**src/rtl/bcd_pkg.sv**
```systemverilog
// bcd_pkg: shared types and constants for the sequential binary-to-BCD converter
package bcd_pkg;
  typedef enum logic [1:0] {IDLE, SHIFT, DONE} bcd_state_t;
  localparam int BCD_DIGIT_W = 4;
  function automatic int min_digits(input int width);
    int v, d;
    v = (1 << width) - 1;
    d = 1;
    for (int i = 0; i < 6; i++) if (v >= 10) begin
      v = v / 10;
      d++;
    end
    return d;
  endfunction
endpackage

```
**src/rtl/bin2bcd_seq_ctrl_if.sv**
```systemverilog
// bin2bcd_seq_ctrl_if: producer/consumer handshake bundle of the BCD converter
interface bin2bcd_seq_ctrl_if import bcd_pkg::*; #(parameter int WIDTH = 8, parameter int DIGITS = 3);
  logic in_valid, in_ready, out_valid, out_ready, busy;
  logic [WIDTH-1:0] in_bin;
  logic [BCD_DIGIT_W*DIGITS-1:0] out_bcd;
  modport master(output in_valid, in_bin, out_ready, input in_ready, out_valid, out_bcd, busy);
  modport slave(input in_valid, in_bin, out_ready, output in_ready, out_valid, out_bcd, busy);
endinterface

```
**src/rtl/bcd_digit_adj.sv**
```systemverilog
// bcd_digit_adj: add-3 correction of one BCD digit before it is doubled
module bcd_digit_adj import bcd_pkg::*; (
  input  logic [BCD_DIGIT_W-1:0] d,
  output logic [BCD_DIGIT_W-1:0] q
);
  assign q = d >= 4'd5 ? d + 4'd3 : d;
endmodule

```
**src/rtl/bin2bcd_seq_ctrl.sv**
```systemverilog
// bin2bcd_seq_ctrl: shift-and-add-3 converter reusing one correction row per input bit
module bin2bcd_seq_ctrl import bcd_pkg::*; #(
  parameter int WIDTH  = 8,
  parameter int DIGITS = 3
) (
  input logic clk,
  input logic rst_n,
  bin2bcd_seq_ctrl_if.slave bus
);
  localparam int CW = $clog2(WIDTH + 1);
  localparam int BW = BCD_DIGIT_W * DIGITS;
  if (WIDTH < 4 || WIDTH > 16 || DIGITS < min_digits(WIDTH)) begin : g_chk
    $error("bin2bcd_seq_ctrl: illegal WIDTH/DIGITS combination");
  end
  bcd_state_t state_q;
  logic [WIDTH-1:0] bin_q;
  logic [BW-1:0] bcd_q, adj;
  logic [CW-1:0] cnt_q;
  logic accept;
  for (genvar i = 0; i < DIGITS; i++) begin : g_adj
    bcd_digit_adj u_adj (
      .d(bcd_q[i*BCD_DIGIT_W +: BCD_DIGIT_W]),
      .q(adj[i*BCD_DIGIT_W +: BCD_DIGIT_W])
    );
  end
  // out_ready reaches in_ready in DONE so a result and the next input swap in one cycle
  assign bus.in_ready  = state_q == IDLE || (state_q == DONE && bus.out_ready);
  assign bus.out_valid = state_q == DONE;
  assign bus.busy      = state_q == SHIFT;
  assign bus.out_bcd   = bcd_q;
  assign accept        = bus.in_valid && bus.in_ready;
  always_ff @(posedge clk or negedge rst_n)
    if (!rst_n) begin
      state_q <= IDLE;
      bin_q   <= '0;
      bcd_q   <= '0;
      cnt_q   <= '0;
    end else if (accept) begin
      state_q <= SHIFT;
      bin_q   <= bus.in_bin;
      bcd_q   <= '0;
      cnt_q   <= CW'(WIDTH);
    end else if (state_q == SHIFT) begin
      bin_q   <= {bin_q[WIDTH-2:0], 1'b0};
      bcd_q   <= {adj[BW-2:0], bin_q[WIDTH-1]};
      cnt_q   <= cnt_q - 1'b1;
      state_q <= cnt_q == CW'(1) ? DONE : SHIFT;
    end else if (state_q == DONE && bus.out_ready) begin
      state_q <= IDLE;
    end
endmodule
```
**src/flat_wrapper.sv**
```systemverilog
// flat-port wrapper written by rule: the top's interface ports become plain ports
module bin2bcd_seq_ctrl_flat import bcd_pkg::*;
#(
  parameter int WIDTH  = 8,
  parameter int DIGITS = 3
)
  (clk, rst_n, bus_in_valid, bus_in_bin, bus_out_ready, bus_in_ready, bus_out_valid, bus_out_bcd, bus_busy);
  bin2bcd_seq_ctrl_if #(.WIDTH(WIDTH), .DIGITS(DIGITS)) bus_i ();
  input logic clk;
  input logic rst_n;
  input wire logic [$bits(bus_i.in_valid)-1:0] bus_in_valid;
  input wire logic [$bits(bus_i.in_bin)-1:0] bus_in_bin;
  input wire logic [$bits(bus_i.out_ready)-1:0] bus_out_ready;
  output wire logic [$bits(bus_i.in_ready)-1:0] bus_in_ready;
  output wire logic [$bits(bus_i.out_valid)-1:0] bus_out_valid;
  output wire logic [$bits(bus_i.out_bcd)-1:0] bus_out_bcd;
  output wire logic [$bits(bus_i.busy)-1:0] bus_busy;
  assign bus_i.in_valid = bus_in_valid;
  assign bus_i.in_bin = bus_in_bin;
  assign bus_i.out_ready = bus_out_ready;
  assign bus_in_ready = bus_i.in_ready;
  assign bus_out_valid = bus_i.out_valid;
  assign bus_out_bcd = bus_i.out_bcd;
  assign bus_busy = bus_i.busy;
  bin2bcd_seq_ctrl #(.WIDTH(WIDTH), .DIGITS(DIGITS)) u_core (.clk(clk), .rst_n(rst_n), .bus(bus_i));
endmodule
```
**config.mk**
```make
export PLATFORM = ihp-sg13g2
export DESIGN_NAME = bin2bcd_seq_ctrl_flat
export DESIGN_NICKNAME = d
export VERILOG_FILES = /design/src/rtl/bcd_pkg.sv /design/src/rtl/bin2bcd_seq_ctrl_if.sv /design/src/rtl/bcd_digit_adj.sv /design/src/rtl/bin2bcd_seq_ctrl.sv /design/src/flat_wrapper.sv
export SDC_FILE = /design/constraint.sdc
export NUM_CORES = 1
export LEC_CHECK = 0
export BUFFER_PORTS_ARGS = -buffer_cell sg13g2_buf_1
export CAP_MARGIN = 5
export CORE_MARGIN = 22
export CORE_UTILIZATION = 31
export CTS_CLUSTER_SIZE = 4
export DETAILED_ROUTE_END_ITERATION = 10
export PLACE_DENSITY = 0.55
export SETUP_SLACK_MARGIN = 0.1
export SYNTH_ARGS = -nofsm -noshare
export SYNTH_HDL_FRONTEND = slang
export SYNTH_SLANG_ARGS = --single-unit
```
**constraint.sdc**
```tcl
create_clock -name clk -period 0.9 [get_ports clk]
set_input_delay 0.045 -clock clk [delete_from_list [all_inputs] [get_ports clk]]
set_output_delay 0.045 -clock clk [all_outputs]
set_load 0.01 [all_outputs]
```
[Yosys cells after proc, flatten, opt, wreduce, memory -nomap -nowiden]
Index checks and enable logic that the tools add are counted.
Storage, ports and cells
  flip-flop bits (word level): 26
  input port bits: 12
  logic and storage cells: 33
  output and inout bits: 15
Operators by class
  reductions and logical operators: 6
  mux-type cells: 13
  add/sub/neg operators: 4
  magnitude comparators: 3
  equality and inequality tests: 3
Operators with widths (number)
  12-bit 2-to-1 mux: 2
  4-bit 2-to-1 mux: 4
  8-bit 2-to-1 mux: 2
  4-bit by 3-bit >= comparator with 1-bit output (second input constant): 3
  4-bit by 2-bit adder with 4-bit output (second input constant): 2
  2-bit 2-to-1 mux: 4
  4-bit by 1-bit equality test with 1-bit output (second input constant): 1
  4-bit by 1-bit subtractor with 4-bit output (second input constant): 1
  3-bit by 2-bit adder with 3-bit output (second input constant): 1
  3-bit 2-to-1 mux: 1
  3-bit nonzero test: 1
  2-bit by 1-bit equality test with 1-bit output (second input constant): 1
  2-bit equality test (second input constant): 1
  1-bit logical AND: 2
  2-bit zero test: 1
  2-bit nonzero test: 1
  1-bit logical OR: 1

[Depth between registers and ports, before layout]
Gate-level depths: netlist of the first run.
  depth in word-level cells: 5
  gate-level depth with buffers: 5
  gate-level depth less buffers: 5

[Modules after synthesis]
A second synthesis of the first run with hierarchy kept.
Unflattened totals
  cell total of the unflattened synthesis: 174
  area, all modules: 2725.1 sq um
By module, submodules not included
  bin2bcd_seq_ctrl: instances 1, area each 2295.2 sq um, cells an instance 135, sequential area each 1273.7 sq um
  bcd_digit_adj: instances 3, area each 143.3 sq um, cells an instance 13, sequential area each 0.0 sq um

[Worst setup path after synthesis of the first run]
Ideal clock, no wire load.
  path kind: reg-to-reg
  start: reg u_core.state_q[1]
  end: reg u_core.bcd_q[1] (netlist: u_core.bus.out_bcd[1])
  stages on the path, launching flop included: 6
  period minus slack after synthesis: 0.772 ns
  arrival: 0.644 ns
  slack: 0.128 ns
  library setup time: 0.128 ns
  path buffers: 1
  path through: dfrbpq_1 -> nand2b_2 -> buf_8 -> o21ai_1 -> o21ai_1 -> o21ai_1
On the way
  word-level cells in the longest chain between the ends: 5
  elaborated cells on any way between the ends: 8
  classes of those cells: 2 x eq/ne; 1 x mux; 5 x reduce/logical
Ends and longest elaborated chain
  start, declared: RTL line bin2bcd_seq_ctrl.sv:15  | bcd_state_t state_q;
  start signal, assigned: RTL line bin2bcd_seq_ctrl.sv:47  | state_q <= cnt_q == CW'(1) ? DONE : SHIFT;
  2-bit equality test: RTL line bin2bcd_seq_ctrl.sv:27  | assign bus.in_ready = state_q == IDLE || (state_q == DONE && bus.out_ready);
  1-bit logical AND: RTL line bin2bcd_seq_ctrl.sv:27
  1-bit logical OR: RTL line bin2bcd_seq_ctrl.sv:27
  1-bit logical AND: RTL line bin2bcd_seq_ctrl.sv:31  | assign accept = bus.in_valid && bus.in_ready;
  12-bit 2-to-1 mux or 2-bit nonzero test (tied branches)
  end signal, assigned: RTL line bin2bcd_seq_ctrl.sv:45  | bcd_q <= {adj[BW-2:0], bin_q[WIDTH-1]};
  end, declared: RTL line bin2bcd_seq_ctrl.sv:17  | logic [BW-1:0] bcd_q, adj;
Parallel ways exist; a longest one is shown, timed or not.
A chain may end at the register's enable or synchronous reset.

[Worst setup path after layout of the first run]
  start: reg u_core.state_q[1]
  end: reg u_core.bin_q[1]
On the way
  word-level cells in the longest chain between the ends: 5
  elaborated cells on any way between the ends: 8
  classes of those cells: 2 x eq/ne; 1 x mux; 5 x reduce/logical
Ends and longest elaborated chain
  2-bit equality test: RTL line bin2bcd_seq_ctrl.sv:27
  1-bit logical AND: RTL line bin2bcd_seq_ctrl.sv:27
  1-bit logical OR: RTL line bin2bcd_seq_ctrl.sv:27
  1-bit logical AND: RTL line bin2bcd_seq_ctrl.sv:31
  8-bit 2-to-1 mux or 2-bit nonzero test (tied branches)
  end signal, assigned: RTL line bin2bcd_seq_ctrl.sv:40  | bin_q <= bus.in_bin;
  end signal, assigned: RTL line bin2bcd_seq_ctrl.sv:44  | bin_q <= {bin_q[WIDTH-2:0], 1'b0};
  end, declared: RTL line bin2bcd_seq_ctrl.sv:16  | logic [WIDTH-1:0] bin_q;
Parallel ways exist; a longest one is shown, timed or not.

==> results of run 1 <==
-- metrics by stage --
stage          cells  TNS [ns]
5_1_grt          189   -0.0138
2_1_floorplan    142         0
6_report         189         0
4_1_cts          186         0
3_3_place_gp     175         0
3_5_place_dp     175         0
-- cells in the final DEF, fill, tap and decap left out, types with 2 or more instances in the layout --
cell type,Yosys,layout
a21o_1,4,4
a21oi_1,8,7
a21oi_2,1,2
a22oi_1,7,7
and2_1,2,2
buf_1,0,34
buf_2,0,5
buf_4,2,7
buf_8,2,2
dfrbpq_1,26,24
dfrbpq_2,0,2
inv_1,12,13
inv_2,1,2
nand2_1,6,6
nand2_2,2,2
nand2b_1,4,4
nand2b_2,2,2
nand3_1,6,6
nor2_1,11,10
nor2b_1,3,3
nor3_2,4,5
o21ai_1,29,29
xnor2_1,2,2
xor2_1,2,2
-- cell type report --
class	instances	area, µm²
Clock buffer	5	72.6
Clock inverter	2	10.9
Fill cell	503	4790
Inverter	13	74.4
Multi-Input combinational cell	99	1000
Sequential cell	26	1280
Timing Repair Buffer	44	414
-- flip-flops by register name, indices dropped and copies added, names as in the netlist --
signal and flops:
u_core.bin_q 8, u_core.bus.out_bcd 12, u_core.cnt_q 4, u_core.state_q 2
-- logic make-up after synthesis --
kind of cell / after synthesis / synth area share
compound gates: 49 / 0.199
simple gates: 46 / 0.183
flops: 26 / 0.531
buf+inv: 17 / 0.0621
xor+xnor: 4 / 0.0242
-- worst min path at each step --
| stage | start | cells past startpoint | slack (ns) | endpoint |
|---|---|---|---|---|
| final | bus_in_bin[0] | 3 | 0.03 | u_core.bin_q[0] |
| after global routing | bus_in_bin[0] | 3 | 0.03 | u_core.bin_q[0] |
| after CTS | bus_in_bin[0] | 3 | 0.03 | u_core.bin_q[0] |
| after detailed placement | bus_in_bin[0] | 3 | 0.23 | u_core.bin_q[0] |
| after global placement | bus_in_bin[0] | 3 | 0.23 | u_core.bin_q[0] |
| after floorplan | rst_n | 0 | 0.14 | u_core.bin_q[0] |
-- worst max-delay path, delay by kind of cell, from the launching register on --
kind,cells,cell delay [ns]
simple gates,2,0.23
flops,1,0.20
compound gates,1,0.13
buf+inv,2,0.16
-- timing repair --
action                                  in CTS  in global routing
endpoints found under the setup margin      23                 25
resized for setup                            3                 10
setup buffers                                4                  3
pin swaps                                    2                  9
-- routing by layer --
| metal | vias to the layer above | global-route usage |
|---|---|---|
| Metal5 | - | 0 |
| Metal4 | 0 | 0 |
| Metal3 | 4 | 0.0558 |
| Metal2 | 506 | 0.0953 |
| Metal1 | 603 | - |
-- where the power goes --
group          switching (µW)  internal (µW)
Clock                     237            212
Combinational            30.1           22.8
Sequential               10.1           1500
Total                     277           1730
==> flow_summary.toml, run 1 <==
[outcome]
status = "finished, final reports clean"

[clocking]
clock-sinks = 26
cts-root-buf = "buf_4"
clk_pin_slew_ns = 0.05
cts_buffers = 5
cts_tree = "built"
htreeDepth = 2
insertion_delay_ns = 0.19
cts-hold-fix-buffers = 0
cts_buffer_depth = 2

[final_layout]
n_antenna_cell = 0
final_core_util = 0.373
fin_nets = 201
final_area_um2 = 2850
area_growth_pct = 18.9
drive_above_1_share = 0.175

[sta]
hold_viol = 0
max_clock_freq_ghz = 1.17
drv_fanout = 0
whs_ns = 0.0328
finalCritPeriodShare = 0.951
setup_slack_ns = 0.0443
max-slew-margin-rel = 0.925
slew_violations = 0
post-route-min-period_ns = 0.856
setup_viol = 0
rsz0062_at_grt = "yes"
tightestPinTransition_ns = 0.189
skew_ns = 0.00203

[synth]
synthTopCellsByCount = "o21ai_1, dfrbpq_1, inv_1"
postSynthCellCount = 142
ys_ff_latch = 26
yosys_warnings = 1
synth-seq-area-share = 0.531
yosys.area.top_type = "dfrbpq_1"
syn-cell-area_um2 = 2400
synthFlopType = "dfrbpq_1"
synth_most_common_cell = "o21ai_1"
synth_fp_nets = 154
synth_area_leaders = "dfrbpq_1, o21ai_1, nor2_1"
synth_top_area_frac = 0.531
synth_cell_type_count = 26
syn_avg_cell_area_um2 = 16.9

[critical_path]
rr_startpoint = "u_core.state_q[1]"
regToRegSetupSlack_ns = 0.04
crit_type = "flop to flop"
cp.required_ns = 0.95
slowest_stage = "dfrbpq_2"
cp_max_fo = 8
crit_arrival_ns = 0.91
crit_start = "u_core.state_q[1]"
r2r_end = "u_core.bin_q[1]"
path_cells = "nand2b_2 -> buf_8 -> buf_16 -> nand2_2 -> o21ai_1"
start_kind = "flop"
reg2reg_depth = 5
crit_path_max_incr_delay_ns = 0.20
end_kind = "flop"
cp-endpoint = "u_core.bin_q[1]"

[grt]
grt_pass1_vias = 1163
grtUsageTotal = 0.0366
overflow = 0
grt_max_degree = 9
grt_pass1_wl_um = 7240
antenna_found_initial = 0

[power]
power.density_nw_per_um2 = 706
leakage_uw = 0.311
vdd_ir_drop_max_uv = 6620
power_uw = 2010

[route]
dr.first_iter.drc_count = 11
wl_metal3_um = 1940
viasPerCell = 5.89
wl_metal4_um = 16
routed.top_layer = "Metal4"
totalWireLength_um = 4590
drtPass1Iterations = 4
drc = 0
wl_metal2_um = 2630
ant_nets = 0
wl_per_cell_um = 24.3
via_count = 1113

[floorplanning]
num_rows = 23
core_um2 = 7640
die_h_um = 132
dieArea_um2 = 17400
ios = 27
nWellTaps = 0
start_util = 0.314
die_x_um = 132

[hold_path]
hold_class = "primary input to flop"

[placed_design]
post-place-ws_ns = 0.00824
dp_hpwl_um = 3550
postPlaceCellArea_um2 = 2630
gp_congestion = 0.516
io_buffers = 26

[run]
maxCapViolCount = 0
No activity file was read; power rests on OpenSTA's default activity.
==> run 2: changes to the inputs <==
- clock period: 0.9 -> 0.85 ns (I/O delays scaled with it)
==> flow_summary.toml, run 2 (synthesized netlist as in run 1, its figures left out) <==
[critical_path]
reg2reg_depth = 6
crit_type = "flop to flop"
crit_arrival_ns = 0.93
regToRegSetupSlack_ns = -0.002
cp_max_fo = 8
path_cells = "buf_2 -> nand2b_2 -> and2_2 -> buf_8 -> a22oi_1 -> o21ai_1"
cp.required_ns = 0.93
crit_path_max_incr_delay_ns = 0.19
start_kind = "flop"
r2r_end = "u_core.bin_q[4]"
end_kind = "flop"
slowest_stage = "dfrbpq_2"
rr_startpoint = "u_core.state_q[1]"

[outcome]
status = "complete, but fails checks"
violations = "negative setup slack"

[final_layout]
n_antenna_cell = 0
fillers = 482
fin_nets = 208
final_core_util = 0.403
stdcell_count = 196
drive_above_1_share = 0.250
layout_common_cells = "o21ai_1, buf_1, dfrbpq_1"
largest_reg_flops = 12
area_growth_pct = 28.4

[grt]
grt_max_degree = 9
use_metal2 = 0.101
grtUsageTotal = 0.0381
overflow = 0
antenna_found_initial = 0
grt_pass1_vias = 1153
top_usage_layer = "Metal2"
grt_pass1_wl_um = 7380
grt_use_metal4 = 0
grtUsagemetal3 = 0.0568

[placed_design]
place_inst = 178
gp_congestion = 0.495
io_buffers = 26
dp_hpwl_um = 3700

[clocking]
cts_buffer_depth = 2
insertion_delay_ns = 0.20
cts_tree = "built"
cts-root-buf = "buf_4"
clk_pin_slew_ns = 0.05
cts_buffers = 5
htreeDepth = 2
clock-sinks = 26

[power]
power_uw = 2140
power_frac_comb = 0.025
power.density_nw_per_um2 = 696
leakage_uw = 0.303
p_int_uw = 1830
p_seq_frac = 0.746
p_sw_uw = 306
sw_frac_of_total = 0.143
p_clk_frac = 0.229
vdd_ir_drop_max_uv = 4130

[hold_path]
hold_class = "primary input to flop"
worstHoldPathCells = 3
holdPathEnd = "u_core.bin_q[0]"
worstHoldStart = "bus_in_bin[0]"

[route]
wl_metal3_um = 2050
viasPerCell = 5.98
wl_metal4_um = 86
wl_per_cell_um = 24.7
totalWireLength_um = 4830
dr.first_iter.drc_count = 45
drc = 0
wl_metal2_um = 2700
drtPass1Iterations = 4
via_count = 1173
ant_nets = 0

[floorplanning]
core_um2 = 7640
nWellTaps = 0
ios = 27
die_h_um = 132
start_util = 0.314
num_rows = 23
die_x_um = 132
dieArea_um2 = 17400

[sta]
slew_violations = 0
setup_slack_ns = -0.00191
drv_fanout = 0
finalCritPeriodShare = 1.00
max_clock_freq_ghz = 1.17
tightestPinTransition_ns = 0.227
hold_viol = 0
finalSetupTns_ns = -0.00247
max-slew-margin-rel = 0.909
whs_ns = 0.0159
skew_ns = 0.00289
setup_viol = 2
rsz0062_at_grt = "yes"
post-route-min-period_ns = 0.852

[run]
maxCapViolCount = 0
run 2: cell types whose count changed in the layout (fill, tap and decap cells not counted), moves of 2 or more:
cell / change
buf_8: +8
buf_1: -5
buf_2: +5
buf_4: -2
dfrbpq_1: -2
dfrbpq_2: +2
run 2: power by group through the flow:
stage | sequential, µW | combinational [µW] | clock [µW]
3_5_place_dp | 1620 | 54.3 | 0
2_1_floorplan | 1610 | 19.8 | 0
3_3_place_gp | 1620 | 53.0 | 0
4_1_cts | 1600 | 54.4 | 513
5_1_grt | 1600 | 59.6 | 555
6_report | 1600 | 53.2 | 491
run 2: worst max path at each step:
stage | startpoint | to | slack, ns | cells after the start
6_report | u_core.state_q[1] | u_core.bin_q[4] | -0.002 | 6
5_1_grt | u_core.state_q[1] | u_core.bus.out_bcd[9] | -0.05 | 6
4_1_cts | u_core.state_q[1] | u_core.bin_q[5] | -0.02 | 5
3_5_place_dp | u_core.state_q[1] | u_core.bin_q[4] | -0.01 | 6
3_3_place_gp | u_core.state_q[1] | u_core.bus.out_bcd[1] | 0.01 | 5
2_1_floorplan | u_core.state_q[1] | u_core.bus.out_bcd[1] | 0.09 | 5
run 2: cell type report:
type / instances / area [µm²] / area share
clock inverters: 2 / 10.9 / 0.00354
inverters: 13 / 72.6 / 0.0236
flip-flops and latches: 26 / 1280 / 0.416
repair buffers: 51 / 628 / 0.204
clock buffers: 5 / 72.6 / 0.0236
multi-input cells: 99 / 1010 / 0.329
run 2: repair_timing:
action | in CTS | in global routing
setup buffers | 6 | 5
endpoints found under the setup margin | 26 | 28
gates resized for setup | 15 | 20
pin swaps | 5 | 19
hold buffers | 0 | 0
run 2: metal layers:
layer,vias up,part of all wire
Metal2,536,0.56
Metal5,-,0
Metal3,17,0.42
Metal1,620,-
Metal4,0,0.018
run 2: stage by stage:
| step | area, µm² | worst slack, ns |
|---|---|---|
| floorplan | 2400 | 0.0898 |
| global placement | 2640 | 0.0105 |
| detailed placement | 2640 | -0.0106 |
| CTS | 2880 | -0.0175 |
| global route | 3080 | -0.0458 |
| finish | 3080 | -0.00191 |
run 2: critical path, delay by kind of cell (launching register included):
family / cells / cell delay (ns)
compound gates: 2 / 0.16
buf+inv: 2 / 0.18
flops: 1 / 0.19
simple gates: 2 / 0.22
==> run 3: changes to the inputs <==
- BUFFER_PORTS_ARGS: -buffer_cell sg13g2_buf_1 -> default
- CORE_UTILIZATION: 31 -> 55
- CTS_BUF_LIST: default -> sg13g2_buf_16
- DONT_BUFFER_PORTS: default -> 1
- PLACE_DENSITY: 0.55 -> 0.79
==> flow_summary.toml, run 3 (synthesized netlist as in run 1, its figures left out) <==
[outcome]
status = "complete, but fails checks"
violations = "negative setup slack"

[clocking]
clock-sinks = 26
htreeDepth = 2
cts_tree = "built"
insertion_delay_ns = 0.14
cts-hold-fix-buffers = 0
cts_buffer_depth = 2
cts_buffers = 5
cts-root-buf = "buf_16"
clk_pin_slew_ns = 0.02

[sta]
finalCritPeriodShare = 1.03
setup_viol = 5
setup_slack_ns = -0.0282
finalSetupTns_ns = -0.0787
max_clock_freq_ghz = 1.14
skew_ns = 0.00138
hold_viol = 0
post-route-min-period_ns = 0.878
max-slew-margin-rel = 0.923
tightestPinTransition_ns = 0.192
drv_fanout = 0
rsz0062_at_grt = "yes"
slew_violations = 0

[floorplanning]
core_um2 = 4230
num_rows = 17
start_util = 0.567
die_x_um = 110
dieArea_um2 = 12100
die_h_um = 110
nWellTaps = 0
ios = 27

[power]
sw_frac_of_total = 0.133
power_uw = 2860
p_sw_uw = 380
p_clk_frac = 0.428
p_int_uw = 2470
vdd_ir_drop_max_uv = 11500
power.density_nw_per_um2 = 970
power_frac_comb = 0.008
p_seq_frac = 0.564
leakage_uw = 0.104

[final_layout]
regArea_um2 = 1280
fillers = 196
n_antenna_cell = 0
fin_nets = 183
largest_reg_flops = 12
final_common_cell = "o21ai_1"
layout_common_cells = "o21ai_1, dfrbpq_1, buf_1"
multi_input_area_um2 = 1010
area_growth_pct = 22.8
drive_above_1_share = 0.216

[route]
drtPass1Iterations = 4
dr.first_iter.drc_count = 103
ant_nets = 0
wl_per_cell_um = 28.7
wl_metal3_um = 1900
wl_metal4_um = 196
wl_metal2_um = 2820
drc = 0
viasPerCell = 6.56
totalWireLength_um = 4910
via_count = 1121

[placed_design]
dp_hpwl_um = 3310
io_buffers = 0
gp_congestion = 0.532
post-place-ws_ns = -0.0257

[grt]
grt_pass1_vias = 1052
grt_pass1_wl_um = 7400
overflow = 0
grt_max_degree = 27
antenna_found_initial = 0
grtUsageTotal = 0.0574

[critical_path]
r2r_end = "u_core.bus.out_bcd[1]"
path_cells = "nand2b_2 -> buf_8 -> o21ai_1 -> o21ai_1 -> o21ai_1"
crit_type = "flop to flop"
start_kind = "flop"
rr_startpoint = "u_core.state_q[1]"
reg2reg_depth = 5
crit_start = "u_core.state_q[1]"
cp-endpoint = "u_core.bus.out_bcd[1]"
cp_max_fo = 6
end_kind = "flop"
crit_path_max_incr_delay_ns = 0.19
crit_arrival_ns = 0.89
regToRegSetupSlack_ns = -0.03
slowest_stage = "nand2b_2"
critPathMostFrequentCell = "o21ai_1"
cp.required_ns = 0.86

[hold_path]
hold_class = "primary input to asynchronous set/reset pin"

[run]
maxCapViolCount = 0
[run 3: changes by cell type in the layout (fill, tap and decap cells not counted), moves of 5 or more]
cell and change:
buf_1 -14, buf_16 +5, buf_2 -5, buf_4 -5, buf_8 -6
[run 3: routing by layer]
| metal | vias to the layer above | share of wire | global-route usage |
|---|---|---|---|
| Metal1 | 567 | - | - |
| Metal4 | 0 | 0.040 | 0 |
| Metal5 | - | 0 | 0 |
| Metal3 | 41 | 0.39 | 0.0767 |
| Metal2 | 513 | 0.57 | 0.165 |
[run 3: worst min-delay path by stage]
stage,from,to,slack [ns]
global placement,rst_n,u_core.bin_q[2],0.16
detailed placement,rst_n,u_core.cnt_q[0],0.16
CTS,rst_n,u_core.bin_q[2],0.01
floorplan,rst_n,u_core.bin_q[0],0.14
finish,rst_n,u_core.bin_q[1],0.006
global route,rst_n,u_core.bin_q[2],0.006
[run 3: power groups by stage]
stage          Clock (µW)  Combinational (µW)  Sequential [µW]
2_1_floorplan           0                19.8             1610
3_3_place_gp            0                21.9             1620
3_5_place_dp            0                23.3             1620
4_1_cts              1240                23.0             1610
5_1_grt              1300                26.5             1610
6_report             1220                23.2             1610
[run 3: area by class of cell]
cell class,instances,area share
inverter,13,0.0259
timing repair buffer,26,0.115
sequential,26,0.435
multi-input combinational,99,0.343
clock buffer,5,0.0771
clock inverter,2,0.00370
[run 3: metrics by stage]
stage	cells	cell area (µm²)	util	hold slack, ns
after floorplan	142	2400	-	0.140
after global placement	153	2470	0.586	0.156
after detailed placement	153	2470	0.586	0.156
after CTS	169	2850	0.675	0.0102
after global routing	171	2940	0.696	0.00585
final	171	2940	0.696	0.00561
[run 3: repair_timing]
action                                  4_1_cts  5_1_grt
pin swaps                                    13       10
gates resized for setup                      12       10
setup buffers                                 9        2
endpoints found under the hold margin         0        0
endpoints found under the setup margin       23       27
[run 3: worst max-delay path: cells and delay by family, from the launching register on]
family                 cells  cell delay, ns
DFF                        1            0.18
buffers and inverters      1            0.12
and+or+nand+nor            1            0.19
AOI/OAI and AO/OA          3            0.26
